This design was run with a modified .lib file in place of the original IHP SG13G2 PDK's. Gate delays, capacitances and power were changed (see the excerpt below), so these are not the results of the original IHP SG13G2. The PDK's .lef, .gds and wire RC files are unchanged.

### src/rtl/lockstep_align.sv
// Pairs core A/B writebacks from per-core FIFOs and releases them together; orphans are forced out after TIMEOUT.
// Outputs are registered: one cycle after both heads exist; stall_*_o is asserted when a FIFO is full, and a write while full is dropped with ovf_o.
module lockstep_align #(
  parameter int ADDR_WIDTH = 5,
  parameter int DATA_WIDTH = 32,
  parameter int DEPTH      = 4,
  parameter int TIMEOUT    = 8
) (
  input  logic                  clk_i,
  input  logic                  rst_i,
  input  logic                  flush_i,
  input  logic                  we_a_i,
  input  logic [ADDR_WIDTH-1:0] addr_a_i,
  input  logic [DATA_WIDTH-1:0] data_a_i,
  input  logic                  we_b_i,
  input  logic [ADDR_WIDTH-1:0] addr_b_i,
  input  logic [DATA_WIDTH-1:0] data_b_i,
  output logic                  stall_a_o,
  output logic                  stall_b_o,
  output logic                  we_a_o,
  output logic [ADDR_WIDTH-1:0] addr_a_o,
  output logic [DATA_WIDTH-1:0] data_a_o,
  output logic                  we_b_o,
  output logic [ADDR_WIDTH-1:0] addr_b_o,
  output logic [DATA_WIDTH-1:0] data_b_o,
  output logic                  timeout_o,
  output logic                  ovf_o
);
  localparam int PW = $clog2(DEPTH);
  localparam int CW = PW + 1;
  localparam int SW = $clog2(TIMEOUT + 1);
  localparam int EW = ADDR_WIDTH + DATA_WIDTH;

  logic [EW-1:0] mem_a_q [DEPTH];
  logic [EW-1:0] mem_b_q [DEPTH];
  logic [PW-1:0] wr_a_q, wr_a_d, rd_a_q, rd_a_d;
  logic [PW-1:0] wr_b_q, wr_b_d, rd_b_q, rd_b_d;
  logic [CW-1:0] cnt_a_q, cnt_a_d, cnt_b_q, cnt_b_d;
  logic [SW-1:0] skew_q, skew_d;

  logic                  we_a_q, we_a_d, we_b_q, we_b_d;
  logic [ADDR_WIDTH-1:0] addr_a_q, addr_a_d, addr_b_q, addr_b_d;
  logic [DATA_WIDTH-1:0] data_a_q, data_a_d, data_b_q, data_b_d;
  logic                  timeout_q, timeout_d, ovf_q, ovf_d;

  logic          ne_a, ne_b, full_a, full_b, orphan, tmo, pair;
  logic          push_a, push_b, ovf_hit;
  logic [EW-1:0] head_a, head_b;

  assign ne_a    = (cnt_a_q != '0);
  assign ne_b    = (cnt_b_q != '0);
  assign full_a  = (cnt_a_q == CW'(DEPTH));
  assign full_b  = (cnt_b_q == CW'(DEPTH));
  assign orphan  = ne_a ^ ne_b;
  // Only a genuine orphan times out; if the partner landed as the counter saturated, it pairs normally.
  assign tmo     = orphan && (skew_q == SW'(TIMEOUT));
  assign pair    = ne_a && ne_b && !flush_i;
  assign push_a  = we_a_i && !full_a && !flush_i && !tmo;
  assign push_b  = we_b_i && !full_b && !flush_i && !tmo;
  assign ovf_hit = (we_a_i && full_a) || (we_b_i && full_b);
  assign head_a  = mem_a_q[rd_a_q];
  assign head_b  = mem_b_q[rd_b_q];

  always_comb begin
    wr_a_d    = wr_a_q;
    rd_a_d    = rd_a_q;
    cnt_a_d   = cnt_a_q;
    wr_b_d    = wr_b_q;
    rd_b_d    = rd_b_q;
    cnt_b_d   = cnt_b_q;
    skew_d    = skew_q;
    we_a_d    = 1'b0;
    addr_a_d  = '0;
    data_a_d  = '0;
    we_b_d    = 1'b0;
    addr_b_d  = '0;
    data_b_d  = '0;
    timeout_d = 1'b0;
    ovf_d     = 1'b0;
    if (flush_i || tmo) begin
      wr_a_d  = '0;
      rd_a_d  = '0;
      cnt_a_d = '0;
      wr_b_d  = '0;
      rd_b_d  = '0;
      cnt_b_d = '0;
      skew_d  = '0;
      if (!flush_i) begin
        timeout_d = 1'b1;
        ovf_d     = ovf_hit;
        we_a_d    = ne_a;
        we_b_d    = ne_b;
        if (ne_a) {addr_a_d, data_a_d} = head_a;
        if (ne_b) {addr_b_d, data_b_d} = head_b;
      end
    end else begin
      ovf_d = ovf_hit;
      if (pair) begin
        we_a_d               = 1'b1;
        we_b_d               = 1'b1;
        {addr_a_d, data_a_d} = head_a;
        {addr_b_d, data_b_d} = head_b;
        rd_a_d               = rd_a_q + PW'(1);
        rd_b_d               = rd_b_q + PW'(1);
      end
      if (push_a) wr_a_d = wr_a_q + PW'(1);
      if (push_b) wr_b_d = wr_b_q + PW'(1);
      cnt_a_d = cnt_a_q + CW'(push_a) - CW'(pair);
      cnt_b_d = cnt_b_q + CW'(push_b) - CW'(pair);
      if (!orphan) skew_d = '0;
      else if (skew_q != SW'(TIMEOUT)) skew_d = skew_q + SW'(1);
    end
  end

  always_ff @(posedge clk_i) begin
    if (rst_i) begin
      wr_a_q    <= '0;
      rd_a_q    <= '0;
      cnt_a_q   <= '0;
      wr_b_q    <= '0;
      rd_b_q    <= '0;
      cnt_b_q   <= '0;
      skew_q    <= '0;
      we_a_q    <= 1'b0;
      addr_a_q  <= '0;
      data_a_q  <= '0;
      we_b_q    <= 1'b0;
      addr_b_q  <= '0;
      data_b_q  <= '0;
      timeout_q <= 1'b0;
      ovf_q     <= 1'b0;
    end else begin
      wr_a_q    <= wr_a_d;
      rd_a_q    <= rd_a_d;
      cnt_a_q   <= cnt_a_d;
      wr_b_q    <= wr_b_d;
      rd_b_q    <= rd_b_d;
      cnt_b_q   <= cnt_b_d;
      skew_q    <= skew_d;
      we_a_q    <= we_a_d;
      addr_a_q  <= addr_a_d;
      data_a_q  <= data_a_d;
      we_b_q    <= we_b_d;
      addr_b_q  <= addr_b_d;
      data_b_q  <= data_b_d;
      timeout_q <= timeout_d;
      ovf_q     <= ovf_d;
    end
  end

  // Storage needs no reset: entries are only read while the count covers them.
  always_ff @(posedge clk_i) begin
    if (push_a) mem_a_q[wr_a_q] <= {addr_a_i, data_a_i};
    if (push_b) mem_b_q[wr_b_q] <= {addr_b_i, data_b_i};
  end

  assign stall_a_o = full_a;
  assign stall_b_o = full_b;
  assign we_a_o    = we_a_q;
  assign addr_a_o  = addr_a_q;
  assign data_a_o  = data_a_q;
  assign we_b_o    = we_b_q;
  assign addr_b_o  = addr_b_q;
  assign data_b_o  = data_b_q;
  assign timeout_o = timeout_q;
  assign ovf_o     = ovf_q;

endmodule
### config.mk
export PLATFORM = ihp-sg13g2
export DESIGN_NAME = lockstep_align
export DESIGN_NICKNAME = d
export VERILOG_FILES = /design/src/rtl/lockstep_align.sv
export SDC_FILE = /design/constraint.sdc
export NUM_CORES = 1
export LEC_CHECK = 0
export BUFFER_PORTS_ARGS = -buffer_cell sg13g2_buf_1
export CAP_MARGIN = 20
export CORE_MARGIN = 20
export CORE_UTILIZATION = 45
export DETAILED_ROUTE_END_ITERATION = 12
export GPL_TIMING_DRIVEN = 0
export LIB_FILES = /design/modified/sg13g2_stdcell_typ_1p20V_25C.lib
export PLACE_DENSITY = 0.67
export SETUP_SLACK_MARGIN = 0.5
export SYNTH_ARGS = -nofsm -noshare
export SYNTH_HDL_FRONTEND = slang
export SYNTH_SLANG_ARGS = --single-unit
### constraint.sdc
create_clock -name clk_i -period 1.8 [get_ports clk_i]
set_input_delay 0.36 -clock clk_i [delete_from_list [all_inputs] [get_ports clk_i]]
set_output_delay 0.36 -clock clk_i [all_outputs]
set_load 0.005 [all_outputs]
### ihp-sg13g2_excerpts/config.mk
# Some lines of ihp-sg13g2/config.mk
# The design's config.mk overrides what is set with ?=.
export DONT_USE_CELLS += \
sg13g2_lgcp_1 \
sg13g2_sighold \
sg13g2_slgcp_1 \
sg13g2_dfrbp_2
export IO_PLACER_V ?= Metal2
export IO_PLACER_H ?= Metal3
export MIN_ROUTING_LAYER    ?= Metal2
export MAX_ROUTING_LAYER    ?= Metal5
### ihp-sg13g2_excerpts/tech.lef
# Some lines of ihp-sg13g2/lef/sg13g2_tech.lef
LAYER Metal2
  TYPE ROUTING ;
  DIRECTION VERTICAL ;
  PITCH 0.48 ;
  WIDTH 0.20 ;
END Metal2
LAYER Metal3
  TYPE ROUTING ;
  DIRECTION HORIZONTAL ;
  PITCH 0.42 ;
  WIDTH 0.20 ;
END Metal3
LAYER Metal4
  TYPE ROUTING ;
  DIRECTION VERTICAL ;
  PITCH 0.48 ;
  WIDTH 0.20 ;
END Metal4
LAYER Metal5
  TYPE ROUTING ;
  DIRECTION HORIZONTAL ;
  PITCH 0.42 ;
  WIDTH 0.20 ;
END Metal5
# Some lines of ihp-sg13g2/lef/sg13g2_stdcell.lef
SITE CoreSite
  CLASS CORE ;
  SIZE 0.48 BY 3.78 ;
END CoreSite
### ihp-sg13g2_excerpts/setRC.tcl
# Some lines of ihp-sg13g2/setRC.tcl
# Resistance in kohm and capacitance in pF, per um of wire. Final timing uses extracted values instead.
set_layer_rc -layer Metal2 -resistance 2.53519E-03 -capacitance 1.69121E-04
set_layer_rc -layer Metal3 -resistance 1.54329E-03 -capacitance 1.82832E-04
set_layer_rc -layer Metal4 -resistance 6.31424E-04 -capacitance 1.66454E-04
set_layer_rc -layer Metal5 -resistance 6.84051E-04 -capacitance 8.57431E-05
set_wire_rc -signal -resistance 2.07259E-03 -capacitance 1.73072E-04
set_wire_rc -clock -resistance 2.48603E-03 -capacitance 1.44812E-04
### ihp-sg13g2_excerpts/modified/cells.lib
/* modified .lib (not the original values) */
/* An excerpt, not the whole library; the values are the modified ones that the flow read. Cells:
   for some kinds of gate, the type with the most total area after synthesis of the first run. It
   also covers part of the worst setup path after synthesis of the first run. Delay tables are given
   for some arcs of that path, cut to the rows and columns near its slews and loads. Where several
   tables fit an arc's edges, the slowest sets its delay; tables that set no delay on this path are
   left out. The other tables are samples, cut to their first index points. Other cells, attributes
   and tables are omitted. */
/* /design/modified/sg13g2_stdcell_typ_1p20V_25C.lib (modified) */
library (sg13g2_stdcell_typ_1p20V_25C) {
  delay_model : table_lookup;
  capacitive_load_unit (1,pf);
  leakage_power_unit : "1pW";
  time_unit : "1ns";
  voltage_unit : "1V";
  nom_voltage : 1.2;
  power_lut_template (POWER_7x7ds1) {
    variable_1 : input_transition_time;
    variable_2 : total_output_net_capacitance;
  }
  lu_table_template (TIMING_DELAY_7x7ds1) {
    variable_1 : input_net_transition;
    variable_2 : total_output_net_capacitance;
  }
  power_lut_template (passive_POWER_7x1ds1) {
    variable_1 : input_transition_time;
  }
  cell (sg13g2_a21oi_1) {
    area : 9.072;
    cell_leakage_power : 64.1071;
    pin (Y) {
      direction : "output";
      function : "!((A1*A2)+B1)";
      timing () {
        related_pin : "A1";
        timing_sense : negative_unate;
        timing_type : combinational;
        cell_rise (TIMING_DELAY_7x7ds1) {
          index_1 ("0.0186, 0.0966, 0.174");
          index_2 ("0.001, 0.0234");
          values ( \
            "0.0675507, 0.257332", \
            "0.104613, 0.304073", \
            "0.124901, 0.343371" \
          );
        }
      }
    }
    pin (A1) {
      direction : "input";
      capacitance : 0.00235086;
    }
    pin (A2) {
      direction : "input";
      capacitance : 0.0023786;
    }
    pin (B1) {
      direction : "input";
      capacitance : 0.00224507;
    }
  }
  cell (sg13g2_and2_1) {
    area : 9.072;
    cell_leakage_power : 132.106;
    pin (X) {
      direction : "output";
      function : "(A*B)";
      timing () {
        related_pin : "A";
        timing_sense : positive_unate;
        timing_type : combinational;
        cell_rise (TIMING_DELAY_7x7ds1) {
          index_1 ("0.0186, 0.0966");
          index_2 ("0.001, 0.0234, 0.039");
          values ( \
            "0.0881757, 0.179659, 0.237784", \
            "0.130988, 0.223766, 0.28179" \
          );
        }
      }
      internal_power () {
        related_pin : "B";
        rise_power (POWER_7x7ds1) {
          index_1 ("0.0186, 0.0966");
          index_2 ("0.001, 0.0234");
          values ( \
            "0.0089793, 0.00944177", \
            "0.00869601, 0.00911" \
          );
        }
      }
    }
    pin (A) {
      direction : "input";
      capacitance : 0.00241543;
    }
    pin (B) {
      direction : "input";
      capacitance : 0.00240931;
    }
  }
  cell (sg13g2_buf_16) {
    area : 45.36;
    cell_leakage_power : 886.65;
    pin (X) {
      direction : "output";
      function : "A";
    }
    pin (A) {
      direction : "input";
      capacitance : 0.0173909;
    }
  }
  cell (sg13g2_buf_8) {
    area : 23.5872;
    pin (X) {
      direction : "output";
      function : "A";
      timing () {
        related_pin : "A";
        timing_sense : positive_unate;
        timing_type : combinational;
        cell_fall (TIMING_DELAY_7x7ds1) {
          index_1 ("0.0186, 0.0966, 0.174");
          index_2 ("0.001, 0.1872");
          values ( \
            "0.0636712, 0.12987", \
            "0.1012, 0.168621", \
            "0.126186, 0.195793" \
          );
        }
      }
    }
    pin (A) {
      direction : "input";
      capacitance : 0.0087371;
    }
  }
  cell (sg13g2_dfrbpq_1) {
    area : 48.9888;
    cell_leakage_power : 372.677;
    pin (Q) {
      direction : "output";
      function : "IQ";
      timing () {
        related_pin : "CLK";
        timing_sense : non_unate;
        timing_type : rising_edge;
        cell_fall (TIMING_DELAY_7x7ds1) {
          index_1 ("0.0186, 0.0966");
          index_2 ("0.001, 0.0234");
          values ( \
            "0.158914, 0.215392", \
            "0.197651, 0.254259" \
          );
        }
      }
    }
    pin (CLK) {
      direction : "input";
      capacitance : 0.00268659;
      internal_power () {
        rise_power (passive_POWER_7x1ds1) {
          index_1 ("0.0186, 0.0966");
          values ( \
            "0.0114887, 0.0110869" \
          );
        }
      }
    }
    pin (D) {
      direction : "input";
      capacitance : 0.00137703;
    }
    pin (RESET_B) {
      direction : "input";
      capacitance : 0.00493406;
    }
    ff (IQ,IQN) {
      clear : "RESET_B'";
      clocked_on : "CLK";
      next_state : "D";
    }
  }
  cell (sg13g2_inv_1) {
    area : 5.4432;
    cell_leakage_power : 57.3329;
    pin (Y) {
      direction : "output";
      function : "!(A)";
      timing () {
        related_pin : "A";
        timing_sense : negative_unate;
        timing_type : combinational;
        cell_rise (TIMING_DELAY_7x7ds1) {
          index_1 ("0.0186, 0.0966");
          index_2 ("0.001, 0.0234, 0.039");
          values ( \
            "0.03496, 0.144325, 0.217833", \
            "0.0677168, 0.216544, 0.292981" \
          );
        }
      }
    }
    pin (A) {
      direction : "input";
      capacitance : 0.00263805;
    }
  }
  cell (sg13g2_mux2_1) {
    area : 18.144;
    cell_leakage_power : 226.632;
    pin (X) {
      direction : "output";
      function : "(!S*A0)+(S*A1)";
      timing () {
        related_pin : "S";
        timing_sense : negative_unate;
        timing_type : combinational;
        when : "(A0 * !A1)";
        cell_fall (TIMING_DELAY_7x7ds1) {
          index_1 ("0.0186, 0.0966, 0.174");
          index_2 ("0.001, 0.0234");
          values ( \
            "0.185733, 0.274277", \
            "0.230469, 0.318916", \
            "0.258976, 0.347265" \
          );
        }
      }
      internal_power () {
        related_pin : "S";
        rise_power (POWER_7x7ds1) {
          index_1 ("0.0186, 0.0966, 0.174");
          index_2 ("0.001, 0.0234");
          values ( \
            "0.00771525, 0.00803876", \
            "0.00763762, 0.00794472", \
            "0.0076111, 0.00785802" \
          );
        }
      }
    }
    pin (A0) {
      direction : "input";
      capacitance : 0.00247469;
    }
    pin (A1) {
      direction : "input";
      capacitance : 0.0025673;
    }
    pin (S) {
      direction : "input";
      capacitance : 0.00449478;
    }
  }
  cell (sg13g2_nand4_1) {
    area : 10.8864;
    cell_leakage_power : 44.8702;
    pin (Y) {
      direction : "output";
      function : "!(A*B*C*D)";
      timing () {
        related_pin : "A";
        timing_sense : negative_unate;
        timing_type : combinational;
        cell_rise (TIMING_DELAY_7x7ds1) {
          index_1 ("0.0186, 0.0966");
          index_2 ("0.001, 0.0234");
          values ( \
            "0.0324327, 0.107995", \
            "0.0625051, 0.159458" \
          );
        }
      }
    }
    pin (A) {
      direction : "input";
      capacitance : 0.00206714;
    }
    pin (B) {
      direction : "input";
      capacitance : 0.00216744;
    }
    pin (C) {
      direction : "input";
      capacitance : 0.00218093;
    }
    pin (D) {
      direction : "input";
      capacitance : 0.00215952;
    }
  }
  cell (sg13g2_nor2_1) {
    area : 7.2576;
    cell_leakage_power : 39.8033;
    pin (Y) {
      direction : "output";
      function : "!(A+B)";
    }
    pin (A) {
      direction : "input";
      capacitance : 0.00307109;
    }
    pin (B) {
      direction : "input";
      capacitance : 0.00294825;
    }
  }
  cell (sg13g2_nor3_2) {
    area : 16.3296;
    pin (Y) {
      direction : "output";
      function : "!(A+B+C)";
      timing () {
        related_pin : "A";
        timing_sense : negative_unate;
        timing_type : combinational;
        cell_rise (TIMING_DELAY_7x7ds1) {
          index_1 ("0.0186, 0.0966");
          index_2 ("0.001, 0.0468, 0.078");
          values ( \
            "0.0837845, 0.329416, 0.494195", \
            "0.113868, 0.362245, 0.527621" \
          );
        }
      }
    }
    pin (A) {
      direction : "input";
      capacitance : 0.00581729;
    }
    pin (B) {
      direction : "input";
      capacitance : 0.00580932;
    }
    pin (C) {
      direction : "input";
      capacitance : 0.00562757;
    }
  }
  cell (sg13g2_o21ai_1) {
    area : 9.072;
    cell_leakage_power : 91.1808;
    pin (Y) {
      direction : "output";
      function : "!((A1+A2)*B1)";
      timing () {
        related_pin : "A1";
        timing_sense : negative_unate;
        timing_type : combinational;
        cell_rise (TIMING_DELAY_7x7ds1) {
          index_1 ("0.0186, 0.0966, 0.174");
          index_2 ("0.001, 0.0234");
          values ( \
            "0.10561, 0.353331", \
            "0.15065, 0.404531", \
            "0.179937, 0.448349" \
          );
        }
      }
    }
    pin (A1) {
      direction : "input";
      capacitance : 0.00252866;
    }
    pin (A2) {
      direction : "input";
      capacitance : 0.00250545;
    }
    pin (B1) {
      direction : "input";
      capacitance : 0.00240722;
    }
  }
  cell (sg13g2_or2_1) {
    area : 9.072;
    pin (X) {
      direction : "output";
      function : "(A+B)";
      timing () {
        related_pin : "B";
        timing_sense : positive_unate;
        timing_type : combinational;
        cell_rise (TIMING_DELAY_7x7ds1) {
          index_1 ("0.0966, 0.174, 0.3294, 0.6408");
          index_2 ("0.001, 0.0234");
          values ( \
            "0.108819, 0.192386", \
            "0.135819, 0.220447", \
            "0.173152, 0.262152", \
            "0.224078, 0.322899" \
          );
        }
      }
    }
    pin (A) {
      direction : "input";
      capacitance : 0.00209844;
    }
    pin (B) {
      direction : "input";
      capacitance : 0.00195255;
    }
  }
  cell (sg13g2_or4_1) {
    area : 14.5152;
    cell_leakage_power : 79.4298;
    pin (X) {
      direction : "output";
      function : "(A+B+C+D)";
    }
    pin (A) {
      direction : "input";
      capacitance : 0.00219967;
    }
    pin (B) {
      direction : "input";
      capacitance : 0.00212258;
    }
    pin (C) {
      direction : "input";
      capacitance : 0.00209473;
    }
    pin (D) {
      direction : "input";
      capacitance : 0.00202495;
    }
  }
  cell (sg13g2_tiehi) {
    area : 7.2576;
    cell_leakage_power : 45.2916;
    pin (L_HI) {
      direction : "output";
      function : "1";
    }
  }
  cell (sg13g2_xnor2_1) {
    area : 14.5152;
    cell_leakage_power : 140.232;
    pin (Y) {
      direction : "output";
      function : "!(A^B)";
      timing () {
        related_pin : "B";
        timing_sense : non_unate;
        timing_type : combinational;
        cell_rise (TIMING_DELAY_7x7ds1) {
          index_1 ("0.174, 0.3294");
          index_2 ("0.001, 0.0234, 0.039");
          values ( \
            "0.167737, 0.450895, 0.615202", \
            "0.210974, 0.558896, 0.738371" \
          );
        }
      }
    }
    pin (A) {
      direction : "input";
      capacitance : 0.00382282;
    }
    pin (B) {
      direction : "input";
      capacitance : 0.00346005;
    }
  }
}
(results with the modified .lib)
Use of the excerpt's cells after synthesis of the first run:

Cells by type
* dfrbpq_1: number 396, area 19399.6 µm²
* mux2_1: number 296, area 5370.6 µm²
* and2_1: number 80, area 725.8 µm²
* buf_16: number 12, area 544.3 µm²
* buf_8: number 13, area 306.6 µm²
* nor2_1: number 28, area 203.2 µm²
* xnor2_1: number 10, area 145.2 µm²
* nand4_1: number 6, area 65.3 µm²
* a21oi_1: number 7, area 63.5 µm²
* o21ai_1: number 5, area 45.4 µm²
* or4_1: number 3, area 43.5 µm²
* nor3_2: number 2, area 32.7 µm²
* or2_1: number 3, area 27.2 µm²
* inv_1: number 4, area 21.8 µm²
* tiehi: number 1, area 7.3 µm²
* types not in the excerpt (16): number 167, area 3730.3 µm²
* total: number 1033, area 30732.2 µm²

Worst setup path after synthesis of the first run, arc by arc:

No wires, ideal clock.

* kind: reg-to-reg
* launch clock arrival: 0.0000 ns

Arcs
* dfrbpq_1: pins CLK to Q, edge in and out rise to fall, input slew 0.0000 ns, fanout 1, load capacitance 0.0086 pF, cell delay 0.1688 ns, output arrival 0.1688 ns
* buf_8: pins A to X, edge in and out fall to fall, input slew 0.0374 ns, fanout 7, load capacitance 0.0228 pF, cell delay 0.0805 ns, output arrival 0.2493 ns
* nor3_2: pins A to Y, edge in and out fall to rise, input slew 0.0250 ns, fanout 6, load capacitance 0.0176 pF, cell delay 0.1755 ns, output arrival 0.4248 ns
* xnor2_1: pins B to Y, edge in and out rise to rise, input slew 0.1764 ns, fanout 4, load capacitance 0.0107 pF, cell delay 0.2914 ns, output arrival 0.7161 ns
* or2_1: pins B to X, edge in and out rise to rise, input slew 0.2490 ns, fanout 1, load capacitance 0.0039 pF, cell delay 0.1652 ns, output arrival 0.8813 ns
* buf_4: pins A to X, edge in and out rise to rise, input slew 0.0445 ns, fanout 6, load capacitance 0.0138 pF, cell delay 0.0962 ns, output arrival 0.9775 ns
* and2_1: pins A to X, edge in and out rise to rise, input slew 0.0326 ns, fanout 1, load capacitance 0.0039 pF, cell delay 0.1079 ns, output arrival 1.0854 ns
* buf_4: pins A to X, edge in and out rise to rise, input slew 0.0434 ns, fanout 10, load capacitance 0.0584 pF, cell delay 0.1325 ns, output arrival 1.2179 ns
* buf_8: pins A to X, edge in and out rise to rise, input slew 0.0748 ns, fanout 10, load capacitance 0.0454 pF, cell delay 0.1017 ns, output arrival 1.3196 ns
* mux2_1: pins S to X, edge in and out rise to fall, input slew 0.0384 ns, fanout 1, load capacitance 0.0014 pF, cell delay 0.1986 ns, output arrival 1.5183 ns

* arrival: 1.5183 ns
* data required time: 1.6709 ns
* setup slack: 0.1526 ns

(results with the modified .lib)
==> out/qor.yml, run 1 <==
power.density_nw_per_um2: 583
clk_latency_ps: 350
crit_fanout: 5
nNetsFinal: 1884
num_io_pins: 159
hp-class: "in2reg"
fin_ws_ps: -144
hold_buffers: 0
drv_cap: 0
fin_hold_ws_ps: 276
arrival_ps: 2160
fp.coreArea_um2: 67100
syn_area_um2: 30700
fillCellCount: 3012
syn_area_per_cell_um2: 29.8
timing.slew.headroom_pct: 86.6
crit_family: "buffers and inverters"
rsz0062_at_grt: "true"
clock.fmax_ghz: 0.515
ys.flop_type: "dfrbpq_1"
finClkSkew_ps: 15.1
outcome: "finished with violations"
io_buffers: 157
final_common_cell: "tiehi"
grt_max_degree: 9
leakage_nw: 1510
grt_pass1_vias: 10773
synth_seq_cells: 396
finalSetupTns_ps: -3520
hpwl_mm: 38.5
die_area_um2: 90800
regToRegSetupSlack_ps: -140
die_y_um: 301
route.detailed.drc: 0
grt_pass1_wl_mm: 80.4
antenna_found_initial: 0
clockRootBuffer: "buf_8"
start_util_pct: 45.8
fanout_violations: 0
crit_end: "cnt_a_q[1]$_SDFF_PP0_"
firstDrtPassIters: 4
ir_drop_mv: 8.25
gp_congestion: 0.508
clkSinkCount: 396
drt_wl_total_mm: 53.7
first_iter_violations: 339
antenna_cells: 0
layout-drive-gt1-share_pct: 15.1
yosys.cell_types.count: 31
critical_path_required_ps: 2010
syn2layout_area_growth_pct: 35.9
yosysSeqAreaShare_pct: 63.1
wire_per_inst_um: 29.7
nWellTaps: 0
violations: "setup timing"
critical_path_class: "reg2reg"
path_clk_slew_ps: 30
rr_worst_depth: 16
cts_tree: "done"
fin_crit_sh_pct: 108
cp-startpoint: "cnt_a_q[0]$_SDFF_PP0_"
crit_path_end_kind: "flip-flop"
viasPerCell: 5.37
finalSetupViolCount: 133
cts.htree.levels: 3
r2r_end: "cnt_a_q[1]$_SDFF_PP0_"
finalHoldViolations: 0
stdcell_area_um2: 41800
path_cells: "buf_8 > nor3_2 > xnor2_1 > buf_1 > buf_1 > buf_1 > buf_1 > buf_1 > buf_1 > buf_1 > buf_2 > o21ai_1 > buf_2 > buf_8 > or4_1 > o21ai_1"
r2r_start: "cnt_a_q[0]$_SDFF_PP0_"
placed_cell_area_um2: 35400
critPathBufInv: 11
finalCriticalPeriod_ps: 1940
grt_overflow_total: 0
maxSlewViolCount: 0
slowest_delay_ps: 270
crit_path_frequent_cell: "buf_1"
final_cell_mix: "396 x tiehi, 392 x dfrbpq_1, 296 x mux2_1, 209 x buf_1, 124 x buf_16"
ant_nets: 0
crit_cells: 16
die_w_um: 301
rows: 68
report.power.total_mw: 24.3
yosysWarnings: 1
cpMaxStageDelayCell: "xnor2_1"
grt_usage_pct: 7.68
worst_pin_slew_ps: 337
critPathLaunchType: "flip-flop"
numCtsBuffers: 59
vias: 9726
synth_cells: 1033
max-clock-path-buffers: 3
-- metal layers --
metal | wire (um) | track usage [%] | up-vias | share of wire [%]
Metal2 | 30300 | 19.4 | 4348 | 57
Metal1 | - | - | 5309 | -
Metal3 | 22800 | 12.0 | 69 | 43
Metal5 | 0 | 0 | - | 0
Metal4 | 532 | 0.113 | 0 | 0.99
-- final cells by class --
| type | instances | area (um2) | share of cell area (%) |
|---|---|---|---|
| clock inverters | 1 | 10.9 | 0.0261 |
| tie cells | 396 | 2870 | 6.88 |
| clock buffers | 65 | 2750 | 6.59 |
| plain buffers | 69 | 1620 | 3.89 |
| repair buffers | 316 | 4920 | 11.8 |
| flip-flops and latches | 396 | 19400 | 46.5 |
| inverters | 4 | 21.8 | 0.0521 |
| multi-input cells | 563 | 10200 | 24.3 |
-- metrics by stage --
step / setup WS (ps) / util, % / cells
global route: -258 / 62.2 / 1810
finish: -144 / 62.2 / 1810
floorplan: 163 / - / 1428
detailed placement: -875 / 52.7 / 1644
CTS: -32.5 / 60.6 / 1771
global placement: -253 / 52.0 / 1585
-- kinds of logic (layout without fill, tap and decap cells) --
kind of cell | count (synthesis) | count (layout) | share of synthesized area (%)
simple gates | 159 | 159 | 4.72
mux | 370 | 370 | 26.7
compound gates | 18 | 18 | 0.602
buf+inv | 73 | 455 | 4.13
flops | 396 | 396 | 63.1
other cells | 1 | 396 | 0.0236
xor+xnor | 16 | 16 | 0.756
-- how the worst min path moves through the flow --
stage | startpoint | to | slack, ps | cells after the start
after floorplan | skew_q[0]$_SDFFE_PP0P_ | skew_q[0]$_SDFFE_PP0P_ | 290 | 1
after global placement | skew_q[0]$_SDFFE_PP0P_ | skew_q[0]$_SDFFE_PP0P_ | 310 | 1
final | data_a_i[10] | mem_a_q[3][10]$_DFFE_PP_ | 280 | 2
after global routing | data_a_i[6] | mem_a_q[3][6]$_DFFE_PP_ | 230 | 2
after CTS | data_a_i[6] | mem_a_q[3][6]$_DFFE_PP_ | 240 | 2
after detailed placement | skew_q[0]$_SDFFE_PP0P_ | skew_q[0]$_SDFFE_PP0P_ | 310 | 1
-- power by group --
part / switching (mW) / internal, mW
logic: 0.440 / 0.909
registers: 0.292 / 13.7
clock network: 2.52 / 6.50
-- what timing repair did --
item / 4_1_cts / 5_1_grt
pin swaps: 12 / 4
setup buffers: 61 / 39
endpoints found under the setup margin: 395 / 396
resized for setup: 248 / 91
-- cells in the mapped netlist (2+ instances only) --
master	number	area share (%)
a21o_1	2	0.083
a21oi_1	7	0.21
a21oi_2	2	0.094
a22oi_1	2	0.071
and2_1	80	2.4
buf_1	32	0.76
buf_16	12	1.8
buf_2	2	0.059
buf_4	10	0.47
buf_8	13	1.0
dfrbpq_1	396	63
inv_1	4	0.071
mux2_1	296	17
mux4_1	74	9.2
nand2_1	7	0.17
nand2b_1	3	0.089
nand3_1	3	0.089
nand3b_1	2	0.083
nand4_1	6	0.21
nor2_1	28	0.66
nor2b_1	8	0.24
nor3_1	5	0.15
nor3_2	2	0.11
nor4_1	6	0.21
o21ai_1	5	0.15
or2_1	3	0.089
or3_1	3	0.12
or4_1	3	0.14
xnor2_1	10	0.47
xor2_1	6	0.28
-- registers in the layout, indices dropped and copies added, names as in the netlist, named ones only --
signal and cells:
data_b_o 32, data_a_o 32, skew_q 4, ovf_o 1, we_a_o 1, we_b_o 1
wr_a_q 2, mem_b_q 148, rd_b_q 2, cnt_a_q 3, timeout_o 1, addr_a_o 5
addr_b_o 5, wr_b_q 2, mem_a_q 148, rd_a_q 2, cnt_b_q 3
(Power assumes the default switching activity.)
==> run 2: changes to the inputs <==
SETUP_SLACK_MARGIN = 0.15   (was 0.5)
(results with the modified .lib)
==> out/qor.yml, run 2 (synthesis results as in run 1) <==
grt_usage_pct: 7.69  # about the same
fanout_violations: 0  # unchanged
final_cell_mix: "396 x tiehi, 395 x dfrbpq_1, 296 x mux2_1, 226 x buf_1, 136 x buf_16"
critical_path_required_ps: 2020  # about the same
finalSetupViolCount: 157  # +18%
cts_tree: "done"
nNetsFinal: 1884  # unchanged
worst_pin_slew_ps: 329  # -7.25 ps
fin_crit_sh_pct: 120  # +13 points
vias: 9669  # -0.59%
start_util_pct: 45.8  # unchanged
layout-drive-gt1-share_pct: 14.0  # -1.0 points
nWellTaps: 0  # unchanged
finClkSkew_ps: 9.87  # -5.23 ps
cts.htree.levels: 3  # unchanged
clk_latency_ps: 360  # about the same
regToRegSetupSlack_ps: -370  # -230 ps
clockRootBuffer: "buf_8"
final_common_cell: "tiehi"
maxSlewViolCount: 0  # unchanged
fin_ws_ps: -369  # -225 ps
viasPerCell: 5.34  # -0.59%
io_buffers: 157  # unchanged
crit_path_end_kind: "flip-flop"
arrival_ps: 2390  # +230 ps
firstDrtPassIters: 4  # unchanged
grt_max_degree: 9  # unchanged
finalHoldViolations: 0  # unchanged
wire_per_inst_um: 30.0  # +1.3%
grt_pass1_wl_mm: 80.4  # about the same
die_w_um: 301  # unchanged
drv_cap: 0  # unchanged
grt_pass1_vias: 10672  # -0.94%
fin_hold_ws_ps: 273  # -2.56 ps
syn2layout_area_growth_pct: 36.3
finalCriticalPeriod_ps: 2170  # +225 ps
path_clk_slew_ps: 30  # about the same
critical_path_class: "reg2reg"
fillCellCount: 3000  # -0.40%
power.density_nw_per_um2: 582  # about the same
route.detailed.drc: 0  # unchanged
ant_nets: 0  # unchanged
rows: 68  # unchanged
multi_input_area_um2: 10200  # unchanged
num_io_pins: 159  # unchanged
die_y_um: 301  # unchanged
leakage_nw: 1500  # -0.31%
crit_fanout: 5  # unchanged
clock.fmax_ghz: 0.461  # -10%
reg_top3: "mem_a_q: 148 flops, mem_b_q: 148 flops"
drt_wl_total_mm: 54.4  # +1.3%
critPathLaunchType: "flip-flop"
grt_overflow_total: 0  # unchanged
numCtsBuffers: 59  # unchanged
fin_util_pct: 62.4  # +0.16 points
clkSinkCount: 396  # unchanged
antenna_found_initial: 0  # unchanged
outcome: "finished with violations"
rsz0062_at_grt: "true"
ir_drop_mv: 8.43  # +2.1%
fp.coreArea_um2: 67100  # unchanged
hp-class: "in2reg"
hpwl_mm: 38.6  # +0.13%
antenna_cells: 0  # unchanged
first_iter_violations: 424  # +25%
regArea_um2: 19400  # about the same
violations: "setup timing"
timing.slew.headroom_pct: 86.9  # +0.29 points
max-clock-path-buffers: 3  # unchanged
die_area_um2: 90800  # unchanged
gp_congestion: 0.488  # -3.9%
## run 2: report_power, final
group	total (mW)	switching [mW]	internal, mW
Combinational	1.36	0.443	0.916
Clock	9.05	2.55	6.50
Sequential	14.0	0.298	13.7
Total	24.4	3.29	21.1
## run 2: worst paths after layout
check                                                to                    from  depth (start not counted)
worst max register to register    cnt_a_q[1]$_SDFF_PP0_   cnt_b_q[0]$_SDFF_PP0_                         19
worst min register to register   skew_q[0]$_SDFFE_PP0P_  skew_q[0]$_SDFFE_PP0P_                          1
worst max-delay path              cnt_a_q[1]$_SDFF_PP0_   cnt_b_q[0]$_SDFF_PP0_                         19
worst min-delay path            mem_b_q[0][3]$_DFFE_PP_             data_b_i[3]                          2
## run 2: worst max-delay path, stage by stage (launching register included)
cell and delay, ps:
dfrbpq_1 180, buf_8 80, nor3_2 140, xnor2_1 240, buf_2 140, buf_1 70
buf_1 70, buf_1 80, buf_2 90, buf_2 70, buf_1 70, buf_1 60
buf_1 70, buf_1 70, buf_2 80, o21ai_1 80, buf_2 130, buf_1 80
or4_1 190, o21ai_1 60
## run 2: cell type report
class | count | area share, %
tie | 396 | 6.86
multi-input combinational | 563 | 24.3
sequential | 396 | 46.3
clock inverter | 1 | 0.0260
buffer | 69 | 3.83
inverter | 4 | 0.0520
timing repair buffer | 316 | 12.1
clock buffer | 65 | 6.57
## run 2: metal layers
layer / vias to the layer above / wire (um) / GRT usage [%]
Metal1: 5304 / - / -
Metal2: 4303 / 29600 / 18.5
Metal3: 62 / 24400 / 12.7
Metal4: 0 / 376 / 0.0284
Metal5: - / 0 / 0
## run 2: per-stage QoR
stage / worst slack (ps) / instance area [um2] / total power, mW / TNS, ps / std cells
6_report: -369 / 41900 / 24.4 / -9500 / 1810
2_1_floorplan: 153 / 33600 / 14.8 / 0 / 1428
4_1_cts: -196 / 40200 / 24.3 / -3040 / 1769
5_1_grt: -486 / 41900 / 24.9 / -36610 / 1810
3_3_place_gp: -387 / 34700 / 15.1 / -51980 / 1585
3_5_place_dp: -828 / 35200 / 15.1 / -219400 / 1644
## run 2: timing repair
item                                    4_1_cts  5_1_grt
gates cloned                                  0        0
resized for setup                           220      121
setup buffers                                59       41
hold buffers                                  0        0
endpoints found under the setup margin      375      380
pin swaps                                    12        9
